<file path="src/rtl/receiver.sv">
// UART 8N1 receiver: two-flop synchronised serial input, mid-bit sampling timed by a
// bit-period counter, registered one-cycle data-valid and framing-error pulses.
module receiver #(
    parameter int CLKS_PER_BIT = 16
) (
    input  logic       clk,
    input  logic       rst,
    input  logic       rxd,
    output logic [7:0] rx_data,
    output logic       rx_valid,
    output logic       rx_busy,
    output logic       frame_err
);
    localparam int CNT_W = (CLKS_PER_BIT > 2) ? $clog2(CLKS_PER_BIT) : 1;
    localparam logic [CNT_W-1:0] HALF_LAST = CNT_W'(CLKS_PER_BIT / 2 - 1);
    localparam logic [CNT_W-1:0] FULL_LAST = CNT_W'(CLKS_PER_BIT - 1);

    typedef enum logic [1:0] {
        IDLE  = 2'd0,
        START = 2'd1,
        DATA  = 2'd2,
        STOP  = 2'd3
    } state_t;

    logic [1:0]       sync_r;
    logic             rxd_s;
    logic             rxd_prev_r;
    state_t           state_r;
    logic [CNT_W-1:0] cnt_r;
    logic [2:0]       bit_idx_r;
    logic [7:0]       shift_r;

    assign rxd_s = sync_r[1];

    // Two-flop synchroniser for the asynchronous serial line; idles high out of reset.
    always_ff @(posedge clk or negedge rst) begin
        if (!rst) begin
            sync_r <= 2'b11;
        end else begin
            sync_r <= {sync_r[0], rxd};
        end
    end

    // Receive FSM: the counter is cleared on every accepted sample so each later
    // sample lands one full bit period after the previous one, i.e. at mid-bit.
    always_ff @(posedge clk or negedge rst) begin
        if (!rst) begin
            state_r    <= IDLE;
            rxd_prev_r <= 1'b1;
            cnt_r      <= '0;
            bit_idx_r  <= 3'd0;
            shift_r    <= 8'h00;
            rx_data    <= 8'h00;
            rx_valid   <= 1'b0;
            rx_busy    <= 1'b0;
            frame_err  <= 1'b0;
        end else begin
            rxd_prev_r <= rxd_s;
            rx_valid   <= 1'b0;
            frame_err  <= 1'b0;
            case (state_r)
                IDLE: begin
                    // Edge-triggered start so a line stuck low cannot retrigger.
                    if (rxd_prev_r && !rxd_s) begin
                        state_r   <= START;
                        cnt_r     <= '0;
                        bit_idx_r <= 3'd0;
                        rx_busy   <= 1'b1;
                    end else begin
                        cnt_r <= '0;
                    end
                end
                START: begin
                    if (cnt_r == HALF_LAST) begin
                        cnt_r <= '0;
                        if (!rxd_s) begin
                            state_r <= DATA;
                        end else begin
                            state_r <= IDLE;
                            rx_busy <= 1'b0;
                        end
                    end else begin
                        cnt_r <= cnt_r + CNT_W'(1);
                    end
                end
                DATA: begin
                    if (cnt_r == FULL_LAST) begin
                        cnt_r   <= '0;
                        shift_r <= {rxd_s, shift_r[7:1]};
                        if (bit_idx_r == 3'd7) begin
                            state_r <= STOP;
                        end else begin
                            bit_idx_r <= bit_idx_r + 3'd1;
                        end
                    end else begin
                        cnt_r <= cnt_r + CNT_W'(1);
                    end
                end
                STOP: begin
                    if (cnt_r == FULL_LAST) begin
                        cnt_r   <= '0;
                        state_r <= IDLE;
                        rx_busy <= 1'b0;
                        if (rxd_s) begin
                            rx_data  <= shift_r;
                            rx_valid <= 1'b1;
                        end else begin
                            frame_err <= 1'b1;
                        end
                    end else begin
                        cnt_r <= cnt_r + CNT_W'(1);
                    end
                end
                default: begin
                    state_r <= IDLE;
                    cnt_r   <= '0;
                    rx_busy <= 1'b0;
                end
            endcase
        end
    end
endmodule

</file>
<file path="config.mk">
export PLATFORM = ihp-sg13g2
export DESIGN_NAME = receiver
export DESIGN_NICKNAME = d
export VERILOG_FILES = /design/src/rtl/receiver.sv
export SDC_FILE = /design/constraint.sdc
export NUM_CORES = 1
export LEC_CHECK = 0
export ABC_AREA = 1
export BUFFER_PORTS_ARGS = -buffer_cell sg13g2_buf_2
export CORE_UTILIZATION = 51
export DETAILED_ROUTE_END_ITERATION = 6
export GPL_TIMING_DRIVEN = 0
export PLACE_DENSITY = 0.71
export SLEW_MARGIN = 20
export SYNTH_ARGS = -nofsm -noshare
export SYNTH_HDL_FRONTEND = slang
export SYNTH_SLANG_ARGS = --single-unit
export TNS_END_PERCENT = 1
</file>
<file path="constraint.sdc">
create_clock -name clk -period 2.7 [get_ports clk]
set_input_delay 0.135 -clock clk [delete_from_list [all_inputs] [get_ports clk]]
set_output_delay 0.135 -clock clk [all_outputs]
set_load 0.05 [all_outputs]
</file>
==> results of run 1 <==
[metal layers]
| layer | vias to the layer above | track usage, % | wire, um |
|---|---|---|---|
| Metal3 | 19 | 8.210 | 1515 |
| Metal2 | 448 | 13.00 | 1843 |
| Metal5 | - | 0 | 0 |
| Metal4 | 0 | 0 | 76 |
| Metal1 | 541 | - | - |
[sequential cells by signal (all words and copies together) (netlist names)]
register and flops:
frame_err 1, cnt_r 4, shift_r 8, rx_busy 1
bit_idx_r 3, state_r 2, sync_r 2, rx_data 8
rx_valid 1, rxd_prev_r 1
[cells in the mapped netlist]
| cell | count |
|---|---|
| sg13g2_xnor2_1 | 1 |
| sg13g2_a21oi_1 | 6 |
| sg13g2_inv_2 | 1 |
| sg13g2_nor2_1 | 10 |
| sg13g2_o21ai_1 | 19 |
| sg13g2_nand2_1 | 33 |
| sg13g2_nor2_2 | 1 |
| sg13g2_nand3_1 | 7 |
| sg13g2_buf_16 | 1 |
| sg13g2_nor3_2 | 1 |
| sg13g2_nor3_1 | 3 |
| sg13g2_nand2_2 | 3 |
| sg13g2_nor2b_1 | 2 |
| sg13g2_buf_4 | 2 |
| sg13g2_inv_1 | 24 |
| sg13g2_dfrbpq_1 | 31 |
[per-stage QoR]
step           utilization, %  cell area (um2)  worst slack, ps
2_1_floorplan               -             2453             1812
3_3_place_gp            58.29             2571             1690
3_5_place_dp            59.28             2615             1493
4_1_cts                 61.25             2702             1479
5_1_grt                 61.62             2718             1355
6_report                61.62             2718             1499
[cell type report]
type,instances,share of cell area [%]
Sequential cell,31,55.87
Multi-Input combinational cell,86,26.57
Timing Repair Buffer,20,6.542
Inverter,25,5.073
Clock buffer,9,3.004
Buffer,3,2.737
Clock inverter,1,0.2003
[critical path, stage by stage (launching register included)]
cell,delay (ps)
sg13g2_dfrbpq_1,210
sg13g2_nand2_2,100
sg13g2_nor3_2,180
sg13g2_nand3_1,120
sg13g2_buf_4,130
sg13g2_buf_16,80
sg13g2_buf_1,140
sg13g2_o21ai_1,110
[where the power goes]
part	internal, mW	switching, mW
Combinational	0.0638	0.128
Sequential	0.698	0.0262
Clock	0.0663	0.0962
[path summary, 6_finish.rpt]
| kind | start | cells past startpoint | endpoint | slack (ps) |
|---|---|---|---|---|
| min in group asynchronous | rst | 2 | shift_r[1] | 350 |
| max in group asynchronous | rst | 3 | rx_data[4] | 2070 |
| max | cnt_r[0] | 7 | rx_data[4] | 1500 |
| max reg2reg | cnt_r[0] | 7 | rx_data[4] | 1500 |
| min reg2reg | sync_r[0] | 0 | sync_r[1] | 200 |
| min | sync_r[0] | 0 | sync_r[1] | 200 |
[logic make-up after synthesis]
family                 after synthesis
XOR/XNOR                             1
flip-flops                          31
buffers and inverters               28
AO/OA/AOI/OAI                       25
AND/OR/NAND/NOR                     60
[what timing repair did]
item                      4_1_cts  5_1_grt
resized for setup               0        0
hold buffers                    0        1
hold endpoints to repair        0        1
==> impl_summary.md, run 1 <==
Run status
The flow ran to the end, and the final reports show no timing, DRC or antenna violations.

STA
On the final layout, the worst hold slack is 201.1 ps. In this run the tightest slew margin relative to its limit is 90.95%. Setup repair after global routing left no endpoint under its margin. The number of max-fanout violations in the final report is 0. The final clock skew is 4.957 ps. The final number of hold-violating endpoints is 0. The final period utilization is 44.48%. Setup total negative slack on the finished layout was measured at 0 ps. The max-slew violation count is 0. The slew at the pin closest to its max-slew limit is 226.9 ps. Setup violations remaining at the end of the flow were counted as 0. The post-layout minimum cycle time is 1201 ps. The fmax is 832.6 MHz.

Floorplanning
The number of placement rows is 17. The core area is 4411 um2. From left edge to right edge, the die measures 104.4 um. The tap cell count is 0. The number of primary I/O pins is 14. Once the floorplan was initialized, standard cells occupied 55.61% of the core.

The die covers 10890 um2. The y dimension of the die is 104.4 um.

Placement
The placer's final routability congestion estimate is 0.4610. Including well taps, the total number of placed cells is 164. The half-perimeter wire length after detailed placement is 2593 um.

The count of buffers inserted at the top-level ports is 13.

Synthesis
The portion of netlist area occupied by mux cells is 0%. The xor and xnor fraction of the mapped netlist area is 0.5917%. Summing the areas of all and, or, nand and nor instances in the mapped netlist gives 19.60% of the synthesized area.

The share of the Yosys chip area taken by registers is 61.91%. The top cell type by total area after synthesis is sg13g2_dfrbpq_1. After synthesis, the largest area contributor takes up 61.91% of total cell area. Counting every net in the synthesized netlist gives 148. After synthesis, the largest family of logic cells by area is simple AND/OR/NAND/NOR gates. The count of unique library cells instantiated by Yosys is 16. In this run the cell area of the synthesized design comes to 2453 um2. Sorting the synthesized cells by area gives the leading types as sg13g2_dfrbpq_1, sg13g2_nand2_1, sg13g2_o21ai_1, sg13g2_inv_1, sg13g2_nor2_1. Each instance of the synthesized netlist takes up on average 16.92 um2. Counting flops and latches in the post-synthesis netlist gives 31.

The area fraction in compound gates after synthesis is 9.246%. Counting every instance in the synthesized netlist gives 145. The count of yosys warnings during synthesis is 1.

Route
The number of antenna-violating nets in the routed design is 0. The routed design has 3435 um of wire. Detailed routing inserted a total of 1008 vias. The routed length per instance is 19.63 um. For this block, the initial DRC count from the detailed router was 45. The pre-antenna-repair detailed-routing pass consisted of 4 iterations. The DRC violations left is 0. The via count normalized by instance count is 5.760.

CTS
In this run, CTS created clock tree buffers numbering 9. The register clock-pin slew on the reported worst setup and hold paths is 50 ps. The level count of the clock H-tree is 3. In this run the clock root is driven by a sg13g2_buf_2.

The source-to-sink clock delay at the later pin of the worst-skew pair is 220 ps. The number of buffers on the longest clock path is 2. TritonCTS built the clock tree. The post-CTS setup buffer count is 0.

The clock net in this run drives a total of 31 sinks.

Layout
The area added between synthesis and finish is 10.80%. The storage element area is 1519 um2. Counting the fill cells in the layout gives 245.

The number of antenna repair diodes is 0. The fraction of layout instances using a drive strength above 1 is 17.71%. The finished layout holds 175 standard cells, fillers aside.

The multi-input combinational cells in the finished layout cover a total of 722.1 um2. The most common cell after layout, fill and taps aside is sg13g2_nand2_1. Leaving out fill and tap cells, the most frequent cells in the layout are sg13g2_nand2_1, sg13g2_dfrbpq_1, sg13g2_inv_1. The number of nets in the finished design is 179.

Global route
The number of global-route vias before repair came to 1021. Global routing finished with a remaining overflow of 0. The number of antenna violations at the first check in global routing came to 0. The wire length of the first global-routing pass is 6004 um.

The total track usage is 5.153%. The largest net degree at the start of global routing is 9.

Power and ir drop
VDD sags by at most 2.568 mV. The post-route total power is 1.079 mW. For this design the ratio of total power to cell area is 397.0 nW/um2.

The analysis attributes to cell leakage a power of 115.9 nW.

Worst setup path
The kind of start point of the critical path is a flop. For the worst setup path, the data required time is 2790 ps. The kind of critical path is flop to flop. The peak fanout along the critical path is 8. For the worst setup path, the data arrival time is 1290 ps. The kind of end point of the critical path is a flop.

Worst hold path
The kind of path behind the tightest hold check is flop to flop.

Run
Max-cap violations in this run came to 0.
No activity file was read; power rests on OpenSTA's default activity.
==> run 2, diff against run 1 <==
--- a/config.mk
+++ b/config.mk
@@ -10,7 +10,7 @@
 export CORE_UTILIZATION = 51
 export DETAILED_ROUTE_END_ITERATION = 6
 export GPL_TIMING_DRIVEN = 0
-export PLACE_DENSITY = 0.71
+export PLACE_DENSITY = 0.74
 export SLEW_MARGIN = 20
 export SYNTH_ARGS = -nofsm -noshare
 export SYNTH_HDL_FRONTEND = slang
==> constraint.sdc (replaced) <==
create_clock -name clk -period 1 [get_ports clk]
set_input_delay 0.05 -clock clk [delete_from_list [all_inputs] [get_ports clk]]
set_output_delay 0.05 -clock clk [all_outputs]
set_load 0.05 [all_outputs]
==> impl_summary.md, run 2 (synthesis gave the netlist of run 1 again) <==
STA
The slew at the pin closest to its max-slew limit is 224.4 ps (-2.476 ps). The worst-case headroom to the max-slew limit came to 91.05% (+0.099 points). The max-slew violation count came to 0 (unchanged). Setup repair after global routing could not meet its margin everywhere. The post-layout minimum cycle time was 967.5 ps (-233.6 ps). The number of endpoints failing setup at the final stage was 0 (unchanged). The setup total negative slack is 0 ps (unchanged). The number of max-fanout violations in the final report is 0 (unchanged). The final number of hold-violating endpoints is 0 (unchanged). The final clock skew was 8.416 ps (+3.459 ps). The fmax is 1034 MHz (+24%). The final period utilization is 96.75% (+52 points).

Route
The final wirelength is 3649 um (+6.2%). The number of antenna-violating nets in the routed design is 0 (unchanged). The initial detailed-routing violation count is 37 (-18%). The routed length per instance is 19.62 um (about the same).

The DRC violations left is 0 (unchanged). The via count normalized by instance count came to 5.478 (-4.9%). The number of detailed-routing iterations run before antenna repair was 4 (unchanged). The vias after detailed routing was 1019 (+1.1%).

Floorplanning
The number of placement rows came to 17 (unchanged). The y dimension of the die is 104.4 um (unchanged). The number of primary I/O pins is 14 (unchanged).

The core area came to 4411 um2 (unchanged). The die area is 10890 um2 (unchanged). The tap cell count is 0 (unchanged). The die boundary width is 104.4 um (unchanged). The effective utilization at floorplan was 55.61% (unchanged).

Worst setup path
The setup slack of the most critical reg-to-reg path is 30 ps (-1470 ps). The cell type group with the largest total delay on the critical path is buffers and inverters. The signal on the critical path passes through inv_2 -> nor3_2 -> nand3_1 -> buf_8 -> buf_16 -> buf_2 -> o21ai_1. The worst-path cell with the longest stage delay is sg13g2_dfrbpq_1.

The kind of start point of the critical path is a flop. The arrival time at the worst endpoint is 1070 ps (-220 ps). Tracing the worst setup path back leads to its startpoint at cnt_r[2]. The startpoint identified for the worst register-to-register timing path is cnt_r[2]. The kind of end point of the critical path is a flop.

The worst stage delay on the critical path came to 190 ps (-20 ps). The worst setup path is of the flop to flop kind. The peak fanout along the critical path was 4 (-4). The number of buffers and inverters on the critical path is 4 (+1). The critical path required time is 1100 ps (-1690 ps).

Layout
The number of antenna repair diodes is 0 (unchanged). In the final layout, the registers with the most flip-flops are rx_data (8), shift_r (8), cnt_r (4). The fraction of layout instances using a drive strength above 1 was 25.81% (+8.1 points). The number of nets in the finished design is 190 (+6.1%). The area growth from synthesis to layout is 18.71%. In the layout the commonest cells are sg13g2_nand2_1, sg13g2_dfrbpq_1, sg13g2_buf_2. The library cell used most frequently in the layout, excluding fill and tap cells, is sg13g2_nand2_1.

Power and ir drop
The power per cell area is 1031 nW/um2 (+160%). The cell leakage power is 107.4 nW (-7.4%). The worst voltage drop across the vdd grid came to 10.34 mV (+300%). The post-route total power is 3.002 mW (+180%).

CTS
The total clock buffers created by CTS is 9 (unchanged). TritonCTS built the clock tree. The source-to-sink clock delay at the later pin of the worst-skew pair is 230 ps (about the same).

The register clock-pin slew on the reported worst setup and hold paths is 50 ps (about the same). The CTS sink count is 31 (unchanged). The tree is rooted in a sg13g2_buf_2. The level count of the clock H-tree is 3 (unchanged). The number of buffers on the longest clock path is 2 (unchanged).

Placement
The placer's final routability congestion estimate was 0.4577 (-0.72%). The half-perimeter wire length after detailed placement came to 2550 um (-1.6%). The count of buffers inserted at the top-level ports was 13 (unchanged).

Global route
The wire length of the first global-routing pass is 6177 um (+2.9%). The number of global-route vias before repair is 1088 (+6.6%). The total track usage is 5.298% (+0.14 points).

The aggregate global routing overflow is 0 (unchanged). The largest net degree at the start of global routing is 9 (unchanged). The number of antenna violations at the first check in global routing is 0 (unchanged).

Run status
The run finished with clean final reports.

Run
The max-capacitance violation count is 0 (unchanged).

Worst hold path
The kind of path behind the tightest hold check is flop to flop. The worst hold path begins at sync_r[0].
run 2: changes by cell type in the layout (fill, tap and decap cells not counted), moves of 2 or more:
cell and change:
sg13g2_nand2_2 +2, sg13g2_nand2_1 -2, sg13g2_inv_2 +2, sg13g2_nor2_1 -4, sg13g2_buf_8 +2, sg13g2_nor2_2 +4, sg13g2_dfrbpq_2 +3, sg13g2_dfrbpq_1 -3
sg13g2_buf_2 +3, sg13g2_inv_1 -2, sg13g2_buf_1 +5
run 2: per-stage QoR:
| step | instances | setup WS (ps) | area [um2] | hold slack (ps) | util, % |
|---|---|---|---|---|---|
| after global routing | 186 | -50.49 | 2912 | 195.9 | 66.02 |
| final | 186 | 32.46 | 2912 | 194.0 | 66.02 |
| after floorplan | 145 | 112.1 | 2453 | 100.8 | - |
| after detailed placement | 164 | -211.7 | 2615 | 159.5 | 59.28 |
| after CTS | 185 | -25.36 | 2859 | 1.451 | 64.83 |
| after global placement | 158 | -4.474 | 2571 | 158.1 | 58.29 |
run 2: cell type report:
class	instances	area (um2)
Buffer	3	83.46
Fill cell	230	1499
Multi-Input combinational cell	86	749.3
Clock buffer	9	81.65
Sequential cell	31	1524
Inverter	25	141.5
Clock inverter	1	5.443
Timing Repair Buffer	31	326.6
run 2: path summary, 6_finish.rpt:
| check | to | depth (start not counted) |
|---|---|---|
| max | rx_data[0] | 7 |
| min | sync_r[1] | 0 |
| max reg2reg | rx_data[0] | 7 |
| min reg2reg | sync_r[1] | 0 |
| max in group asynchronous | shift_r[1] | 4 |
| min in group asynchronous | rx_data[1] | 2 |
run 2: where the power goes:
part / total [mW] / switching (mW) / internal, mW
clock: 0.446 / 0.267 / 0.179
sequential: 1.97 / 0.0724 / 1.89
combinational: 0.588 / 0.383 / 0.206
total: 3.00 / 0.723 / 2.28
run 2: what timing repair did:
action                                  in CTS  in global routing
endpoints found under the setup margin      18                 20
endpoints found under the hold margin        1                  1
hold buffers                                 1                  1
gates resized for setup                     12                  9
pin swaps                                    5                  6
setup buffers                               11                  0
run 2: metal layers:
layer	global-route usage, %	vias to the layer above	wire [um]
Metal1	-	562	-
Metal2	13.40	447	1999
Metal3	8.412	10	1582
Metal4	0	0	67
Metal5	0	-	0
==> run 3, diff against run 2 <==
--- a/config.mk
+++ b/config.mk
@@ -5,12 +5,11 @@
 export SDC_FILE = /design/constraint.sdc
 export NUM_CORES = 1
 export LEC_CHECK = 0
-export ABC_AREA = 1
 export BUFFER_PORTS_ARGS = -buffer_cell sg13g2_buf_2
-export CORE_UTILIZATION = 51
+export CORE_UTILIZATION = 50
 export DETAILED_ROUTE_END_ITERATION = 6
 export GPL_TIMING_DRIVEN = 0
-export PLACE_DENSITY = 0.74
+export PLACE_DENSITY = 0.73
 export SLEW_MARGIN = 20
 export SYNTH_ARGS = -nofsm -noshare
 export SYNTH_HDL_FRONTEND = slang
==> impl_summary.md, run 3 <==
STA
The final clock skew is 3.108 ps (-5.307 ps). The fmax is 979.4 MHz (-5.2%). The final number of hold-violating endpoints was 0 (unchanged).

The worst-case headroom to the max-slew limit is 90.53% (-0.52 points). The post-layout minimum cycle time came to 1021 ps (+53.48 ps). Setup repair after global routing could not meet its margin everywhere. The slew at the pin closest to its max-slew limit is 237.4 ps (+12.99 ps). The final worst setup slack is -21.02 ps (-53.48 ps). The final period utilization is 102.1% (+5.3 points). The number of max-fanout violations in the final report came to 0 (unchanged). The max-slew violation count is 0 (unchanged). The number of endpoints failing setup at the final stage was 2 (+2).

The worst hold slack after final layout is 200.2 ps (+6.144 ps).

Layout
The fraction of layout instances using a drive strength above 1 is 25.35% (-0.45 points). The count of fill cells added during filler insertion came to 214 (-7.0%). The final instance count without filler cells is 142 (-24%). The library cell used most frequently in the layout, excluding fill and tap cells, is sg13g2_dfrbpq_1. The area added between synthesis and finish is 16.85%. The largest registers in the layout are rx_data (8), shift_r (8), cnt_r (4). In the layout the commonest cells are sg13g2_dfrbpq_1, sg13g2_buf_2, sg13g2_buf_1. The number of nets in the finished design was 146 (-23%). The number of antenna repair diodes is 0 (unchanged). The cell area after layout was 2680 um2 (-8.0%).

Synthesis
The top cell type by total area after synthesis is sg13g2_dfrbpq_1. The xor and xnor fraction of the mapped netlist area came to 1.899% (+1.3 points). The main combinational cell family by area after synthesis is simple AND/OR/NAND/NOR gates. Sorting the synthesized cells by how often they occur yields sg13g2_dfrbpq_1, sg13g2_mux2_1, sg13g2_nand2_1. The instance count of the mapped netlist is 99 (-32%). The area fraction in compound gates after synthesis is 4.269% (-5.0 points). The portion of synthesized cell area occupied by the leading cell type is 66.22% (+4.3 points). The average size of a mapped cell came to 23.17 um2 (+37%). The number of nets produced by synthesis is 102 (-31%). The count of yosys warnings during synthesis is 1 (unchanged). The count of unique library cells instantiated by Yosys is 21 (+5). The simple-gate share of the synthesized area came to 12.66% (-6.9 points). The total standard cell area after synthesis is 2293 um2 (-6.5%).

The portion of netlist area occupied by mux cells was 11.87% (+12 points). For this run, the leading register cell type out of synthesis is sg13g2_dfrbpq_1. The post-synthesis sequential area ratio is 66.22% (+4.3 points). By area the synthesized netlist is led by sg13g2_dfrbpq_1, sg13g2_mux2_1, sg13g2_nand2_1, sg13g2_o21ai_1, sg13g2_nor2_1. The most common cell in the synthesized netlist is sg13g2_dfrbpq_1. The post-synthesis register bit count came to 31 (unchanged).

Run status
The flow ran to the end, but the final reports show violations. The final reports fail on negative setup slack.

Placement
The half-perimeter wire length after detailed placement is 2338 um (-8.3%). The post-place instance area is 2469 um2 (-5.6%). The placer's final routability congestion estimate is 0.4545 (-0.70%). The total placed cells including tap cells is 120 (-27%). The count of buffers inserted at the top-level ports was 13 (unchanged).

Route
The Metal2 routed wirelength after detailed routing is 1781 um (-11%). The final wirelength is 3263 um (-11%). The number of antenna-violating nets in the routed design came to 0 (unchanged). The vias after detailed routing came to 848 (-17%). The DRC violations left was 0 (unchanged). The via count normalized by instance count is 5.972 (+9.0%). The routed length per instance is 22.98 um (+17%).

The initial detailed-routing violation count is 63 (+70%). The number of detailed-routing iterations run before antenna repair is 4 (unchanged). The routed wire length on Metal3 was 1400 um (-12%).

The wire length on Metal4 is 81 um (+21%).

Run
The max-capacitance violation count came to 0 (unchanged).

Global route
The total track usage is 5.096% (-0.20 points). The number of global-route vias before repair is 945 (-13%). The aggregate global routing overflow is 0 (unchanged). The wire length of the first global-routing pass is 5680 um (-8.0%). The largest net degree at the start of global routing came to 9 (unchanged). The number of antenna violations at the first check in global routing is 0 (unchanged).

CTS
The master cell of the clock root buffer is sg13g2_buf_2. The register clock-pin slew on the reported worst setup and hold paths is 50 ps (about the same). The total clock buffers created by CTS is 9 (unchanged). The level count of the clock H-tree is 3 (unchanged). The CTS tree is done. The CTS sink count is 31 (unchanged).

The source-to-sink clock delay at the later pin of the worst-skew pair came to 220 ps (about the same). The number of buffers on the longest clock path was 2 (unchanged).

Worst setup path
Walking the worst path, the cells encountered are nand4_1 -> buf_1 -> buf_2 -> nor2b_2 -> buf_1 -> mux2_1. For this design, the slowest cell found on the critical path is sg13g2_dfrbpq_2. The arrival time at the worst endpoint is 1130 ps (+60 ps). The worst setup path is launched from a flop.

The kind of critical path is flop to flop. The worst stage delay on the critical path was 200 ps (about the same). The peak fanout along the critical path was 6 (+2). The kind of end point of the critical path is a flop. Among the stages of the critical path, the cell type that occurs most often is sg13g2_buf_1. The critical path required time is 1110 ps (about the same).

Floorplanning
The y dimension of the die is 102.7 um (-1.6%). The die boundary width is 102.7 um (-1.6%). The core area is 4318 um2 (-2.1%). The die area is 10550 um2 (-3.1%).

The effective utilization at floorplan is 53.11% (-2.5 points). The number of primary I/O pins is 14 (unchanged). The number of placement rows is 17 (unchanged). The tap cell count is 0 (unchanged).

Power and ir drop
The cell leakage power is 117.7 nW (+9.6%). The power per cell area is 1019 nW/um2 (-1.2%). The worst voltage drop across the vdd grid came to 8.122 mV (-21%).

Worst hold path
The kind of path behind the tightest hold check is flop to flop.
==> run 3: cell count changes in the layout (fill, tap and decap cells not counted), moves of 4 or more <==
cell	before	now
sg13g2_buf_1	11	17
sg13g2_o21ai_1	19	6
sg13g2_nand2_2	5	1
sg13g2_mux2_1	0	15
sg13g2_nand3_1	7	3
sg13g2_a21oi_1	5	1
sg13g2_inv_1	23	7
sg13g2_nand2_1	31	9
==> run 3: where the power goes <==
group	internal, mW	switching (mW)
Sequential	1.86	0.0723
Clock	0.179	0.254
Combinational	0.154	0.211
==> run 3: worst max-delay path, delay by kind of cell, from the launching register on <==
kind | cells | cell delay [ps]
simple gates | 2 | 260
mux | 1 | 160
buf+inv | 3 | 300
flops | 1 | 200
==> run 3: area by class of cell <==
class | count | area, um2 | share of cell area, %
Clock buffer | 9 | 81.65 | 3.047
Clock inverter | 1 | 5.443 | 0.2031
Inverter | 6 | 32.66 | 1.219
Buffer | 1 | 14.52 | 0.5416
Multi-Input combinational cell | 60 | 714.9 | 26.68
Timing Repair Buffer | 34 | 304.8 | 11.37
Sequential cell | 31 | 1526 | 56.94
==> run 3: worst paths after layout <==
path | from | to | slack [ps] | depth (start not counted)
min reg2reg | sync_r[0] | sync_r[1] | 200 | 0
min | sync_r[0] | sync_r[1] | 200 | 0
max in group asynchronous | rst | rx_data[2] | 370 | 4
max reg2reg | cnt_r[2] | shift_r[5] | -20 | 6
min in group asynchronous | rst | shift_r[6] | 250 | 3
max | cnt_r[2] | shift_r[5] | -20 | 6
==> run 3: logic make-up (layout without fill, tap and decap cells) <==
family | after synthesis | count (layout)
and+or+nand+nor | 32 | 32
muxes | 15 | 15
buffers and inverters | 8 | 51
xor gates and xnor gates | 3 | 3
DFF | 31 | 31
AOI/OAI and AO/OA | 10 | 10
==> run 3: metrics by stage <==
step	TNS, ps	utilization [%]	power [mW]	setup WS [ps]
finish	-32.36	62.06	2.730	-21.02
global route	-1029	62.06	2.847	-114.2
global placement	-115.4	55.84	2.213	-18.39
detailed placement	-3217	57.18	2.246	-261.4
CTS	-2.941	61.72	2.731	-2.941
floorplan	0	-	2.148	46.08
==> run 3: what timing repair did <==
action                                 CTS  global route
setup endpoints to repair               19            22
pin swaps                                4             4
endpoints found under the hold margin    1             0
setup buffers                            9             3
gates cloned                             0             0
hold buffers                             1             0
resized for setup                       10             3
==> run 3: per-layer routing <==
metal / part of all wire [%] / GRT usage (%) / up-vias
Metal1: - / - / 451
Metal2: 55 / 13.55 / 383
Metal3: 43 / 7.640 / 14
Metal4: 2.5 / 0 / 0
Metal5: 0 / 0 / -
